[src/rtl/obi_arb_pkg.sv]
// Shared types and the round-robin pick helper for the OBI requester arbiter.
package obi_arb_pkg;

    typedef enum logic {
        IDLE,
        LOCKED
    } arb_state_e;

    localparam int unsigned RR_MAX_REQ = 32;
    localparam int unsigned RR_IDX_W   = $clog2(RR_MAX_REQ);

    // First set request bit at or above ptr, wrapping modulo num_req.
    function automatic int unsigned rr_pick(input logic [RR_MAX_REQ-1:0] req,
                                            input int unsigned           ptr,
                                            input int unsigned           num_req);
        int unsigned idx;
        logic        found;
        rr_pick = ptr;
        found   = 1'b0;
        for (int unsigned i = 0; i < RR_MAX_REQ; i++) begin
            if (i < num_req && !found) begin
                idx = (ptr + i) % num_req;
                if (req[idx[RR_IDX_W-1:0]]) begin
                    rr_pick = idx;
                    found   = 1'b1;
                end
            end
        end
    endfunction

endpackage

[src/rtl/obi_id_fifo.sv]
// In-order FIFO of granted requester indices, used to route responses back.
module obi_id_fifo #(
    parameter int unsigned WIDTH = 1,
    parameter int unsigned DEPTH = 4
) (
    input  logic             clk_i,
    input  logic             rst_i,
    input  logic             push_i,
    input  logic [WIDTH-1:0] push_data_i,
    input  logic             pop_i,
    output logic [WIDTH-1:0] head_o,
    output logic             full_o,
    output logic             empty_o
);

    localparam int unsigned PW = (DEPTH > 1) ? $clog2(DEPTH) : 1;
    localparam int unsigned CW = $clog2(DEPTH) + 1;

    logic [WIDTH-1:0] mem [DEPTH];
    logic [PW-1:0]    wr_ptr_q;
    logic [PW-1:0]    rd_ptr_q;
    logic [CW-1:0]    count_q;

    assign full_o  = (count_q == CW'(DEPTH));
    assign empty_o = (count_q == '0);
    assign head_o  = mem[rd_ptr_q];

    always_ff @(posedge clk_i) begin
        if (rst_i) begin
            wr_ptr_q <= '0;
            rd_ptr_q <= '0;
            count_q  <= '0;
        end else begin
            if (push_i) begin
                mem[wr_ptr_q] <= push_data_i;
                wr_ptr_q      <= (wr_ptr_q == PW'(DEPTH - 1)) ? '0 : wr_ptr_q + 1'b1;
            end
            if (pop_i) begin
                rd_ptr_q <= (rd_ptr_q == PW'(DEPTH - 1)) ? '0 : rd_ptr_q + 1'b1;
            end
            if (push_i && !pop_i) begin
                count_q <= count_q + 1'b1;
            end else if (pop_i && !push_i) begin
                count_q <= count_q - 1'b1;
            end
        end
    end

endmodule

[src/rtl/obi_rr_arbiter.sv]
// Round-robin arbiter sharing one OBI target port between NUM_REQ requesters,
// with in-order response routing back to the issuing requester.
module obi_rr_arbiter
    import obi_arb_pkg::*;
#(
    parameter int unsigned NUM_REQ         = 2,
    parameter int unsigned ADDR_WIDTH      = 32,
    parameter int unsigned DATA_WIDTH      = 32,
    parameter int unsigned MAX_OUTSTANDING = 4
) (
    input  logic                            clk_i,
    input  logic                            rst_i,
    input  logic [NUM_REQ-1:0]              s_req_i,
    output logic [NUM_REQ-1:0]              s_gnt_o,
    input  logic [NUM_REQ*ADDR_WIDTH-1:0]   s_addr_i,
    input  logic [NUM_REQ-1:0]              s_we_i,
    input  logic [NUM_REQ*DATA_WIDTH/8-1:0] s_be_i,
    input  logic [NUM_REQ*DATA_WIDTH-1:0]   s_wdata_i,
    output logic [NUM_REQ-1:0]              s_rvalid_o,
    output logic [DATA_WIDTH-1:0]           s_rdata_o,
    output logic                            m_req_o,
    input  logic                            m_gnt_i,
    output logic [ADDR_WIDTH-1:0]           m_addr_o,
    output logic                            m_we_o,
    output logic [DATA_WIDTH/8-1:0]         m_be_o,
    output logic [DATA_WIDTH-1:0]           m_wdata_o,
    input  logic                            m_rvalid_i,
    input  logic [DATA_WIDTH-1:0]           m_rdata_i,
    output logic                            err_o
);

    localparam int unsigned IDX_W = $clog2(NUM_REQ);
    localparam int unsigned BE_W  = DATA_WIDTH / 8;

    arb_state_e       state_q, state_d;
    logic [IDX_W-1:0] ptr_q;
    logic [IDX_W-1:0] lock_q;
    logic [IDX_W-1:0] pick_idx;
    logic [IDX_W-1:0] win_idx;
    logic             have_win;
    logic             handshake;
    logic             pop;
    logic [IDX_W-1:0] fifo_head;
    logic             fifo_full;
    logic             fifo_empty;

    assign pick_idx = IDX_W'(rr_pick(RR_MAX_REQ'(s_req_i), 32'(ptr_q), NUM_REQ));

    always_comb begin
        state_d  = state_q;
        have_win = 1'b0;
        win_idx  = pick_idx;
        if (state_q == LOCKED) begin
            have_win = 1'b1;
            win_idx  = lock_q;
        end else begin
            have_win = |s_req_i;
        end

        m_req_o   = have_win & s_req_i[win_idx] & ~fifo_full & ~rst_i;
        handshake = m_req_o & m_gnt_i;

        s_gnt_o = '0;
        if (handshake) begin
            s_gnt_o[win_idx] = 1'b1;
        end

        if (handshake) begin
            state_d = IDLE;
        end else if (have_win) begin
            state_d = LOCKED;
        end

        m_addr_o  = '0;
        m_we_o    = 1'b0;
        m_be_o    = '0;
        m_wdata_o = '0;
        for (int unsigned k = 0; k < NUM_REQ; k++) begin
            if (have_win && win_idx == IDX_W'(k)) begin
                m_addr_o  = s_addr_i[k*ADDR_WIDTH +: ADDR_WIDTH];
                m_we_o    = s_we_i[k];
                m_be_o    = s_be_i[k*BE_W +: BE_W];
                m_wdata_o = s_wdata_i[k*DATA_WIDTH +: DATA_WIDTH];
            end
        end
    end

    always_ff @(posedge clk_i) begin
        if (rst_i) begin
            state_q <= IDLE;
            ptr_q   <= '0;
            lock_q  <= '0;
        end else begin
            state_q <= state_d;
            if (have_win && !handshake) begin
                lock_q <= win_idx;
            end
            if (handshake) begin
                ptr_q <= (win_idx == IDX_W'(NUM_REQ - 1)) ? '0 : win_idx + 1'b1;
            end
        end
    end

    // Responses return in grant order, so the FIFO head names the issuer.
    assign pop       = m_rvalid_i & ~fifo_empty & ~rst_i;
    assign s_rdata_o = m_rdata_i;

    always_comb begin
        s_rvalid_o = '0;
        if (pop) begin
            s_rvalid_o[fifo_head] = 1'b1;
        end
    end

    always_ff @(posedge clk_i) begin
        if (rst_i) begin
            err_o <= 1'b0;
        end else if (m_rvalid_i && fifo_empty) begin
            err_o <= 1'b1;
        end
    end

    obi_id_fifo #(
        .WIDTH (IDX_W),
        .DEPTH (MAX_OUTSTANDING)
    ) u_id_fifo (
        .clk_i       (clk_i),
        .rst_i       (rst_i),
        .push_i      (handshake),
        .push_data_i (win_idx),
        .pop_i       (pop),
        .head_o      (fifo_head),
        .full_o      (fifo_full),
        .empty_o     (fifo_empty)
    );

endmodule

[config.mk]
export PLATFORM = ihp-sg13g2
export DESIGN_NAME = obi_rr_arbiter
export DESIGN_NICKNAME = d
export VERILOG_FILES = /design/src/rtl/obi_arb_pkg.sv /design/src/rtl/obi_id_fifo.sv /design/src/rtl/obi_rr_arbiter.sv
export SDC_FILE = /design/constraint.sdc
export NUM_CORES = 1
export LEC_CHECK = 0
export ABC_AREA = 1
export CORE_MARGIN = 20
export CORE_UTILIZATION = 60
export DETAILED_ROUTE_END_ITERATION = 6
export DONT_BUFFER_PORTS = 1
export PLACE_DENSITY = 0.75
export SYNTH_ARGS = -nofsm -noshare
export SYNTH_HDL_FRONTEND = slang
export SYNTH_HIERARCHICAL = 1
export SYNTH_SLANG_ARGS = --single-unit
[constraint.sdc]
create_clock -name clk_i -period 1.7 [get_ports clk_i]
set_input_delay 0.425 -clock clk_i [delete_from_list [all_inputs] [get_ports clk_i]]
set_output_delay 0.425 -clock clk_i [all_outputs]
set_load 0.01 [all_outputs]
## Word-level counts from Yosys, hierarchy flattened

Memories as Yosys holds them, arrays and structs flattened. A register that Yosys moved wholly into a read port is not among the register bits.
Cells that the tools add are included.

| operators by class | value |
|---|---|
| $add $sub $neg | 6 |
| magnitude comparators | 6 |
| eq/ne operators | 3 |
| mux-type cells | 35 |
| bitwise gates (word level) | 10 |
| reduce and logical (&&, ||, !) cells | 14 |

Operator list:

| kind | number |
|---|---|
| $mux W32 | 4 |
| $mux W1 | 19 |
| $lt A1 B6 Y1 const B | 2 |
| $mux W2 | 6 |
| $logic_and A1 B1 Y1 | 8 |
| $mux W4 | 2 |
| $and A1 B1 Y1 | 6 |
| $mux W3 | 2 |
| $add A2 B1 Y2 const B | 2 |
| $eq A2 B2 Y1 const B | 2 |
| $lt A1 B2 Y1 const B | 2 |
| $not A1 Y1 | 4 |
| $reduce_or A2 Y1 | 2 |
| $add A3 B1 Y3 const B | 1 |
| $eq A3 B3 Y1 const B | 1 |
| $logic_not A3 Y1 | 1 |
| $sub A3 B1 Y3 const B | 1 |
| $add A1 B1 Y1 const B | 2 |
| $demux W1 S1 | 2 |
| $ge A1 B1 Y1 const B | 2 |
| $logic_not A1 Y1 | 2 |
| $reduce_bool A2 Y1 | 1 |

| word-level totals | value |
|---|---|
| bits in registers | 11 |
| RAM bits | 4 |
| input bits | 176 |
| output and inout port bits | 107 |
| memories kept | 1 |

Memories:

| memory | depth | width | rd ports | clocked after Yosys merged registers in | write ports | line | text |
|---|---|---|---|---|---|---|---|
| u_id_fifo.mem | 4 | 1 | 1 | 1 | 1 | obi_id_fifo.sv:19 | `logic [WIDTH-1:0] mem [DEPTH];` |

## Longest topological paths before layout

Gate-level depths: netlist of run 1.

| depth | value |
|---|---|
| word-level depth | 16 |
| mapped depth | 15 |
| gate-level depth less buffers | 15 |

## Hierarchy

The synthesis of run 1 kept the hierarchy.

Modules (own cells, without submodules):

| module | times used | cells each | area each (um^2) | seq. area each (um^2) |
|---|---|---|---|---|
| obi_rr_arbiter | 1 | 297 | 2,471.2 | 196.0 |
| obi_id_fifo | 1 | 76 | 1,183.0 | 636.9 |

## Worst setup path before layout of run 1

No wires, ideal clock.

| timing | value |
|---|---|
| path kind | input-to-output |
| from | input s_req_i[0] |
| to | output s_gnt_o[1] |
| arrival time | 1.099 ns |
| setup slack | 0.176 ns |
| stages | 11 |
| cell sequence | inv_4 -> nand2_2 -> nand2_2 -> nand2_2 -> nand2_2 -> nand2_2 -> nand2_2 -> nand3_1 -> inv_2 -> nand2_1 -> inv_2 |

| on the way | value |
|---|---|
| word-level cells in the longest chain between the ends | 12 |

Ends and longest elaborated chain:

| what | line | text |
|---|---|---|
| start: declaration | obi_rr_arbiter.sv:13 | `input logic [NUM_REQ-1:0] s_req_i,` |
| $mux W1 (implied by the code) (2 in series) | obi_arb_pkg.sv:23 | `if (req[idx[RR_IDX_W-1:0]]) begin` |
| $mux W1 | obi_arb_pkg.sv:23 |  |
| $mux W1 * | obi_arb_pkg.sv:21 | `if (i < num_req && !found) begin` |
| $mux W1 * | obi_rr_arbiter.sv:53 | `if (state_q == LOCKED) begin` |
| named net win_idx | obi_rr_arbiter.sv:39 | `logic [IDX_W-1:0] win_idx;` |
| $mux W1 (implied by the code) * (2 in series) | obi_rr_arbiter.sv:60 | `m_req_o = have_win & s_req_i[win_idx] & ~fifo_full & ~rst_i;` |
| $and A1 B1 Y1 * (3 in series) | obi_rr_arbiter.sv:60 |  |
| $and A1 B1 Y1 * | obi_rr_arbiter.sv:61 | `handshake = m_req_o & m_gnt_i;` |
| named net handshake | obi_rr_arbiter.sv:41 | `logic handshake;` |
| $mux W2 * | obi_rr_arbiter.sv:64 | `if (handshake) begin` |
| end: declaration | obi_rr_arbiter.sv:14 | `output logic [NUM_REQ-1:0] s_gnt_o,` |

The timed path passes the listed nets; every way through them passes the cells marked *. The select of a mux whose other input is x is not followed.

## Worst setup path in the final report of run 1

| timing | value |
|---|---|
| from | input s_req_i[0] |
| to | output m_wdata_o[17] |

| on the way | value |
|---|---|
| word-level cells in the longest chain between the ends | 9 |

Ends and longest elaborated chain:

| what | line | text |
|---|---|---|
| $mux W1 (implied by the code) (2 in series) | obi_arb_pkg.sv:23 |  |
| $mux W1 | obi_arb_pkg.sv:23 |  |
| $mux W1 * | obi_arb_pkg.sv:21 |  |
| $mux W1 * | obi_rr_arbiter.sv:53 |  |
| named net win_idx | obi_rr_arbiter.sv:39 |  |
| $not A1 Y1 | obi_rr_arbiter.sv:79 | `if (have_win && win_idx == IDX_W'(k)) begin` |
| $logic_and A1 B1 Y1 | obi_rr_arbiter.sv:79 |  |
| $mux W32 | obi_rr_arbiter.sv:79 |  |
| $mux W32 * | obi_rr_arbiter.sv:79 |  |
| end: declaration | obi_rr_arbiter.sv:26 | `output logic [DATA_WIDTH-1:0] m_wdata_o,` |

Marked as above.

==> flow_summary.json, run 1 <==
{
  "synth_top_area_cell": "dfrbpq_1",
  "drt_iter0_drc": 86,
  "num_rows": 19,
  "drv_fanout": 0,
  "worst-endpoint-arrival_ns": 1.18,
  "numCtsBuffers": 5,
  "highest_layer": "Metal4",
  "io_pins": 283,
  "wl_metal4_um": 312,
  "num_tap_cells": 0,
  "status": "complete, no violations",
  "slew_headroom": 0.9027,
  "finalCriticalPeriod_ns": 1.609,
  "fmax_ghz": 0.6215,
  "cts_tree": "done",
  "route.detailed.drc": 0,
  "syn_avg_cell_area_um2": 9.797,
  "die_x_um": 118.0,
  "vdd_ir_drop_max_mv": 4.044,
  "core-area_um2": 5585,
  "place_congestion": 0.6676,
  "synth.area.top_cells": "dfrbpq_1 23%, o21ai_1 19%, nand2_1 17%, inv_1 12%, buf_1 6.4%",
  "setup_viol": 0,
  "clock_path_buffers": 2,
  "antenna_left": 0,
  "vias": 2118,
  "wl_metal3_um": 5385,
  "die_height_um": 118.0,
  "clock-sinks": 17,
  "setup_ws_ns": 0.09095,
  "p_seq_frac": 0.487,
  "slew_violations": 0,
  "cts_hold_buf": 0,
  "synth-seq-area-share": 0.2279,
  "reg2reg_slack_ns": 0.37,
  "dpl.hpwl_um": 10100,
  "grt_pass1_wl_um": 15440,
  "route.layer.metal2.wl_um": 5453,
  "rsz0062_at_grt": "false",
  "p_comb_frac": 0.336,
  "power_density_nw_per_um2": 324.1,
  "hold_class": "in2reg",
  "cp-start-kind": "input port",
  "start_util": 0.6543,
  "synth-main-ff-cell": "dfrbpq_1",
  "cp_data_required_time_ns": 1.27,
  "drt-pass1-iter-count": 4,
  "dieArea_um2": 13930,
  "worst_hold_slack_ns": 0.2836,
  "synth.top_cells.by_count": "85 x nand2_1, 80 x inv_1, 76 x o21ai_1, 32 x buf_1, 17 x dfrbpq_1",
  "maxCapViolCount": 0,
  "via_per_inst": 5.603,
  "clk_pin_slew_ns": 0.04,
  "min_period_over_period": 0.9465,
  "p_sw_frac": 0.3186,
  "synth-seq-cells": 17,
  "synth_top_area_frac": 0.2279,
  "cp_max_fo": 6,
  "grt_overflow": 0,
  "clock_latency_ns": 0.19,
  "leakagePower_nw": 127.2,
  "place_ws_ns": 0.03463,
  "clkPwrFrac": 0.177,
  "syn_area_um2": 3654,
  "antenna_cells": 0,
  "synth_cell_types": 27,
  "io_buffers": 0,
  "final_nets": 553,
  "antenna_found_initial": 0,
  "synthesis.instances": 373,
  "skew_ns": 0.005664,
  "yosys_warnings": 4,
  "worstMarginPinSlew_ns": 0.2440,
  "hold_viol_final": 0,
  "drt-total-wl_um": 11150,
  "area_growth_pct": 3.724,
  "end_kind": "output pin",
  "p_switching_mw": 0.3913,
  "grt.total_usage": 0.1041,
  "wl_per_cell_um": 29.50,
  "synth.most_common_cell": "nand2_1",
  "p_int_mw": 0.8369,
  "grt_pass1_vias": 2019,
  "htreeDepth": 2,
  "cts_root_buf": "buf_4",
  "final.setup.tns_ns": 0,
  "grt_start_max_net_pins": 12,
  "crit_type": "in2out",
  "drive_above_1_share": 0.1376
}
## layout make-up
cell class                      instances  area (um2)
Sequential cell                        17       832.8
Inverter                               89       508.0
Tie cell                               17       123.4
Clock inverter                          3       16.33
Multi-Input combinational cell        217        1867
Clock buffer                            5       72.58
Fill cell                             321        1794
Timing Repair Buffer                   30       370.1
## final timing paths
check,endpoint,start,cells past startpoint
min,err_o$_SDFFE_PP0P_,rst_i,1
max reg2reg,u_id_fifo/count_q[0]$_SDFFE_PP0P_,u_id_fifo/count_q[1]$_SDFFE_PP0P_,8
min reg2reg,u_id_fifo/mem[0]$_DFFE_PP_,u_id_fifo/mem[0]$_DFFE_PP_,2
max,m_wdata_o[17],s_req_i[0],10
## worst max-delay path, cell delays in order
cell and delay [ns]:
inv_4 0.02, nand2_2 0.03, nand2_2 0.04, nand2_2 0.04, nand2_2 0.08, nor2b_2 0.14
buf_2 0.12, buf_1 0.12, nand2_1 0.07, o21ai_1 0.09
## logic make-up (layout without fill, tap and decap cells)
family,count (synthesis),in the layout,synth area share
DFF,17,17,0.2279
and+or+nand+nor,131,131,0.2915
AOI/OAI and AO/OA,84,84,0.2105
other,2,17,0.003972
xor gates and xnor gates,2,2,0.007944
buffers and inverters,137,127,0.2582
## metrics by stage
step	utilization	instances	power [mW]	area, um2
4_1_cts	0.6745	376	1.230	3767
3_5_place_dp	0.6585	368	1.014	3678
2_1_floorplan	-	388	0.9311	3763
5_1_grt	0.6787	378	1.296	3790
6_report	0.6787	378	1.228	3790
3_3_place_gp	0.6585	368	1.007	3678
## routing by layer
| metal | up-vias | GRT usage |
|---|---|---|
| Metal1 | 1096 | - |
| Metal2 | 939 | 0.2420 |
| Metal3 | 83 | 0.1756 |
| Metal4 | 0 | 0.007509 |
| Metal5 | - | 0 |
## cells in the final DEF, fill, tap and decap left out, types with 4 or more instances in the layout
| cell | count |
|---|---|
| inv_2 | 7 |
| dfrbpq_1 | 17 |
| tiehi | 17 |
| nor2_2 | 4 |
| o21ai_1 | 76 |
| inv_1 | 83 |
| buf_8 | 7 |
| buf_4 | 8 |
| nand2_1 | 84 |
| nor3_1 | 4 |
| buf_2 | 9 |
| buf_1 | 11 |
| nand3_1 | 6 |
| nand2_2 | 12 |
| nor2_1 | 11 |
| a21oi_1 | 6 |
## power groups by stage
stage | logic [mW] | registers [mW] | clock network, mW
6_report | 0.412 | 0.599 | 0.217
5_1_grt | 0.460 | 0.601 | 0.235
4_1_cts | 0.410 | 0.599 | 0.221
3_5_place_dp | 0.408 | 0.605 | 0
3_3_place_gp | 0.403 | 0.604 | 0
2_1_floorplan | 0.330 | 0.601 | 0
## timing repair
| action | 4_1_cts | 5_1_grt |
|---|---|---|
| setup buffers | 0 | 2 |
| resized for setup | 0 | 3 |
| endpoints found under the setup margin | 0 | 27 |
Note: power is estimated with default switching activity, not from simulation.
==> run 2, diff against run 1 <==
Settings changed: SYNTH_HIERARCHICAL 1 to default.
==> run 2 against run 1 <==
  * Sequential power grew 0.8%
  * First-iteration DRC count shrank 14%
  * Synthesized area shrank 4.3%
  * Core utilization grew 0.42 points
  * Clock skew shrank 0.0010 ns
  * Global-route usage grew 0.47 points
  * Sequential share of layout area grew 0.42 points
  * Register-to-register slack is essentially flat
==> flow_summary.json, run 2 <==
{
  "synth-seq-cells": 17,
  "via_per_inst": 5.585,
  "cts_hold_buf": 0,
  "min_period_over_period": 0.9446,
  "core-area_um2": 5447,
  "slew_violations": 0,
  "synth_top_area_frac": 0.2382,
  "vdd_ir_drop_max_mv": 3.390,
  "cts_root_buf": "buf_4",
  "grt_pass1_wl_um": 15910,
  "hold_viol_final": 0,
  "crit_type": "in2out",
  "synth-seq-area-share": 0.2382,
  "final_common_cell": "inv_1",
  "drt_iter0_drc": 74,
  "io_buffers": 0,
  "power_mw": 1.223,
  "cp_max_fo": 6,
  "drv_fanout": 0,
  "power_density_nw_per_um2": 328.7,
  "layout_common_cells": "85 x inv_1, 84 x nand2_1, 75 x o21ai_1, 24 x buf_1, 18 x buf_2",
  "numCtsBuffers": 5,
  "start_util": 0.6419,
  "yosys_warnings": 1,
  "skew_ns": 0.004622,
  "drt-total-wl_um": 11290,
  "cp-start-kind": "input port",
  "io_pins": 283,
  "num_rows": 19,
  "fmax_ghz": 0.6228,
  "route.detailed.drc": 0,
  "antenna_cells": 0,
  "htreeDepth": 2,
  "synth.most_common_cell": "nand2_1",
  "end_kind": "output pin",
  "setup_ws_ns": 0.09425,
  "clock-sinks": 17,
  "place_ws_ns": -0.01953,
  "dieArea_um2": 13530,
  "grt.total_usage": 0.1087,
  "grt_start_max_net_pins": 13,
  "die_x_um": 116.3,
  "grt_pass1_vias": 2016,
  "synth.area.top_cells": "dfrbpq_1 24%, o21ai_1 19%, nand2_1 18%, inv_1 13%, buf_1 9.5%",
  "grt_overflow": 0,
  "status": "complete, no violations",
  "slew_headroom": 0.8896,
  "hold_class": "in2reg",
  "antenna_found_initial": 0,
  "clock_latency_ns": 0.18,
  "antenna_left": 0,
  "dpl.hpwl_um": 10340,
  "cp_data_required_time_ns": 1.27,
  "clock_path_buffers": 2,
  "wl_per_cell_um": 29.26,
  "worstMarginPinSlew_ns": 0.2768,
  "die_height_um": 116.3,
  "final_nets": 561,
  "worst_hold_slack_ns": 0.2941,
  "synth.top_cells.by_count": "86 x nand2_1, 82 x inv_1, 75 x o21ai_1, 46 x buf_1, 17 x dfrbpq_1",
  "synth-main-ff-cell": "dfrbpq_1",
  "syn_avg_cell_area_um2": 9.501,
  "worst-endpoint-arrival_ns": 1.18,
  "syn_area_um2": 3496,
  "synth_top_area_cell": "dfrbpq_1",
  "finish.utilization": 0.6829,
  "drive_above_1_share": 0.1088,
  "cts_tree": "done",
  "num_tap_cells": 0,
  "setup_viol": 0,
  "place_congestion": 0.7375,
  "synth_cell_types": 22,
  "area_growth_pct": 6.383,
  "drt-pass1-iter-count": 4,
  "finalCriticalPeriod_ns": 1.606,
  "maxCapViolCount": 0,
  "final.setup.tns_ns": 0,
  "vias": 2156,
  "leakagePower_nw": 123.9,
  "synthesis.instances": 368,
  "clk_pin_slew_ns": 0.04
}
==> run 2: cell count changes after synthesis, sizes merged <==
| cell | before | now |
|---|---|---|
| buf | 48 | 49 |
| nand2 | 96 | 92 |
| tiehi | 2 | 1 |
| nor3 | 5 | 8 |
| and3 | 1 | 0 |
| nor2b | 3 | 4 |
| nand3 | 6 | 7 |
| nand3b | 1 | 2 |
| a22oi | 1 | 0 |
| o21ai | 76 | 75 |
| nand4 | 3 | 0 |
| inv | 89 | 85 |
| nor2 | 15 | 18 |
==> run 2: through the flow <==
stage	instance area [um2]	std cells
4_1_cts	3692	386
3_5_place_dp	3602	378
6_report	3720	386
2_1_floorplan	3612	384
3_3_place_gp	3602	378
5_1_grt	3720	386
==> run 2: power breakdown <==
group	internal, mW	switching, mW	total, mW
combinational	0.133	0.278	0.411
clock	0.113	0.0948	0.208
sequential	0.589	0.0153	0.604
==> run 2: final timing paths <==
path,start,to,slack [ns],depth (start not counted)
max,s_req_i[0],m_wdata_o[30],0.09,11
min,rst_i,err_o$_SDFFE_PP0P_,0.29,1
max reg2reg,ptr_q$_SDFFE_PP0P_,u_id_fifo.count_q[0]$_SDFFE_PP0P_,0.37,11
min reg2reg,u_id_fifo.mem[2]$_DFFE_PP_,u_id_fifo.mem[2]$_DFFE_PP_,0.29,2
==> run 2: repair_timing <==
| action | 4_1_cts | 5_1_grt |
|---|---|---|
| gates cloned | 0 | 0 |
| pin swaps | 0 | 1 |
| endpoints found under the setup margin | 1 | 49 |
| setup buffers | 0 | 0 |
| resized for setup | 1 | 10 |
==> run 2: worst max-delay path, cell delays in order <==
cell     delay [ns]
inv_4          0.02
nand2_2        0.03
nand2_2        0.04
nand2_2        0.04
nand2_2        0.07
nor2b_2        0.08
buf_2          0.12
buf_1          0.12
nand2_1        0.07
o21ai_1        0.05
buf_2          0.11
==> run 2: layer usage <==
layer,up-vias,track usage,routed length [um]
Metal1,1109,-,-
Metal2,987,0.2470,5343
Metal3,58,0.1922,5705
Metal4,2,0.001394,226
Metal5,-,0,18
==> run 2: final cells by class <==
| type | count | area [um2] |
|---|---|---|
| multi-input combinational | 216 | 1838 |
| timing repair buffer | 43 | 361.1 |
| tie | 17 | 123.4 |
| clock inverter | 3 | 16.33 |
| clock buffer | 5 | 72.58 |
| fill | 298 | 1727 |
| inverter | 85 | 475.4 |
| sequential | 17 | 832.8 |
==> run 2: cell families (layout without fill, tap and decap cells) <==
kind of cell              count (synthesis)  count (layout)  share of synthesized area
AOI/OAI and AO/OA                        82              82                     0.2143
xor gates and xnor gates                  2               2                   0.008303
buffers and inverters                   134             136                     0.2392
DFF                                      17              17                     0.2382
other                                     1              17                   0.002076
and+or+nand+nor                         132             132                     0.2979
==> run 3, diff against run 2 <==
Settings changed: CELL_PAD_IN_SITES_DETAIL_PLACEMENT from default to 1, CELL_PAD_IN_SITES_GLOBAL_PLACEMENT from default to 1, CORE_UTILIZATION 60 to 39, PLACE_DENSITY 0.75 to 0.81.
==> run 3 against run 2 <==
  * Fmax decreased by 0.93%
  * Combinational power increased by 14%
  * First-iteration DRC count increased by 24%
  * Critical endpoint is now m_wdata_o[9]
  * Largest cell class unchanged
  * Highest routed layer is now Metal4
==> flow_summary.json, run 3 (synthesized netlist as in run 2, its figures left out) <==
{
  "hold_viol_final": 0,
  "io_buffers": 0,
  "slew_violations": 0,
  "end_kind": "output pin",
  "cp_data_required_time_ns": 1.27,
  "io_pins": 283,
  "dpl.hpwl_um": 11710,
  "power_density_nw_per_um2": 327.5,
  "cts_tree": "done",
  "core-area_um2": 8535,
  "wl_metal3_um": 6082,
  "layout_common_cells": "86 x nand2_1, 85 x inv_1, 75 x o21ai_1",
  "place_congestion": 0.6241,
  "vias": 2186,
  "hold_end": "u_id_fifo.count_q[1]$_SDFFE_PP0P_",
  "grt_pass1_wl_um": 17430,
  "area_growth_pct": 12.09,
  "antenna_cells": 0,
  "final_common_cell": "nand2_1",
  "cp_top_family": "buffers and inverters",
  "dieArea_um2": 18140,
  "drt-pass1-iter-count": 5,
  "cts_root_buf": "buf_4",
  "cp_max_fo": 6,
  "slew_headroom": 0.8932,
  "crit_type": "in2out",
  "holdPathStages": 1,
  "cts_setup_buffers": 0,
  "reg2reg_depth": 9,
  "wl_metal4_um": 135,
  "hp-start": "rst_i",
  "num_rows": 24,
  "clock_path_buffers": 2,
  "finalCriticalPeriod_ns": 1.621,
  "num_tap_cells": 0,
  "cp_common_cell": "nand2_2",
  "path_buf_inv": 4,
  "antenna_left": 0,
  "die_x_um": 134.7,
  "vdd_ir_drop_max_mv": 4.530,
  "r2r-end": "u_id_fifo.rd_ptr_q[1]$_SDFFE_PP0P_",
  "setup_viol": 0,
  "cp-start-kind": "input port",
  "grt.total_usage": 0.09038,
  "cpPeakStageDelay_ns": 0.20,
  "maxCapViolCount": 0,
  "drv_fanout": 0,
  "grt_overflow": 0,
  "fin_area_um2": 3919,
  "antenna_found_initial": 0,
  "numCtsBuffers": 5,
  "status": "complete, no violations",
  "worst-endpoint-arrival_ns": 1.20,
  "drive_above_1_share": 0.1279,
  "min_period_over_period": 0.9534,
  "clock_latency_ns": 0.18,
  "clock-sinks": 17,
  "final_nets": 566,
  "clk_pin_slew_ns": 0.04,
  "worstMarginPinSlew_ns": 0.2677,
  "post_dp_cell_area_um2": 3819,
  "fmax_ghz": 0.6170,
  "drt_iter0_drc": 92,
  "route.layer.metal2.wl_um": 6684,
  "wl_per_cell_um": 33.00,
  "hold_class": "in2reg",
  "via_per_inst": 5.591,
  "skew_ns": 0.001884,
  "drt-total-wl_um": 12900,
  "power_mw": 1.283,
  "die_height_um": 134.7,
  "route.detailed.drc": 0,
  "grt_pass1_vias": 2100,
  "rsz0062_at_grt": "false",
  "grt_start_max_net_pins": 13,
  "r2r_start": "u_id_fifo.count_q[0]$_SDFFE_PP0P_",
  "slowest_stage": "o21ai_1",
  "leakagePower_nw": 257.2,
  "path_cells": "inv_4 > nand2_2 > nand2_2 > nand2_2 > nand2_2 > nand2_1 > buf_4 > buf_4 > buf_2 > o21ai_1",
  "start_util": 0.4097,
  "htreeDepth": 2,
  "reg2reg_slack_ns": 0.47
}
-- run 3: changes by cell type in the layout (fill, tap and decap cells not counted), sizes merged --
| cell | previous run | this run |
|---|---|---|
| buf | 48 | 53 |
-- run 3: metal layers --
metal,vias to the layer above,part of all wire,GRT usage
Metal1,1119,-,-
Metal2,1035,0.52,0.2310
Metal3,32,0.47,0.1416
Metal4,0,0.010,0
Metal5,-,0,0
-- run 3: worst register-to-register path, delay by kind of cell (launching register included) --
| kind | cells | stage delay (ns) |
|---|---|---|
| flip-flops | 1 | 0.21 |
| buffers and inverters | 3 | 0.32 |
| AND/OR/NAND/NOR | 6 | 0.57 |
-- run 3: stage by stage --
step | util | setup WS (ns) | std cells | hold slack [ns] | setup TNS, ns
2_1_floorplan | - | 0.06508 | 384 | 0.2691 | 0
3_3_place_gp | 0.4475 | 0.03754 | 383 | 0.2881 | 0
3_5_place_dp | 0.4475 | -0.02540 | 383 | 0.2899 | -0.03250
4_1_cts | 0.4581 | 0.01381 | 391 | 0.2876 | 0
5_1_grt | 0.4592 | 0.006618 | 391 | 0.2803 | 0
6_report | 0.4592 | 0.07919 | 391 | 0.2893 | 0
-- run 3: worst max path at each step --
stage	start	endpoint	slack [ns]	depth (start not counted)
global placement	s_req_i[0]	m_wdata_o[15]	0.04	11
global route	s_req_i[0]	m_wdata_o[16]	0.007	11
CTS	s_req_i[0]	m_be_o[2]	0.01	11
detailed placement	s_req_i[0]	m_wdata_o[16]	-0.03	11
finish	s_req_i[0]	m_wdata_o[9]	0.08	10
floorplan	s_req_i[0]	m_addr_o[28]	0.07	10
-- run 3: area by class of cell --
class,count,area [um2]
Fill cell,725,4616
Sequential cell,17,832.8
Clock buffer,5,72.58
Multi-Input combinational cell,216,1823
Clock inverter,3,16.33
Tie cell,17,123.4
Timing Repair Buffer,48,575.2
Inverter,85,475.4
-- run 3: where the power goes --
part	internal [mW]	total, mW	switching [mW]
logic	0.172	0.470	0.298
clock network	0.113	0.209	0.0960
registers	0.589	0.604	0.0152
total	0.873	1.28	0.410
-- run 3: repair_timing --
action | in CTS | in global routing
setup endpoints to repair | 2 | 18
gates resized for setup | 1 | 4
hold buffers | 0 | 0
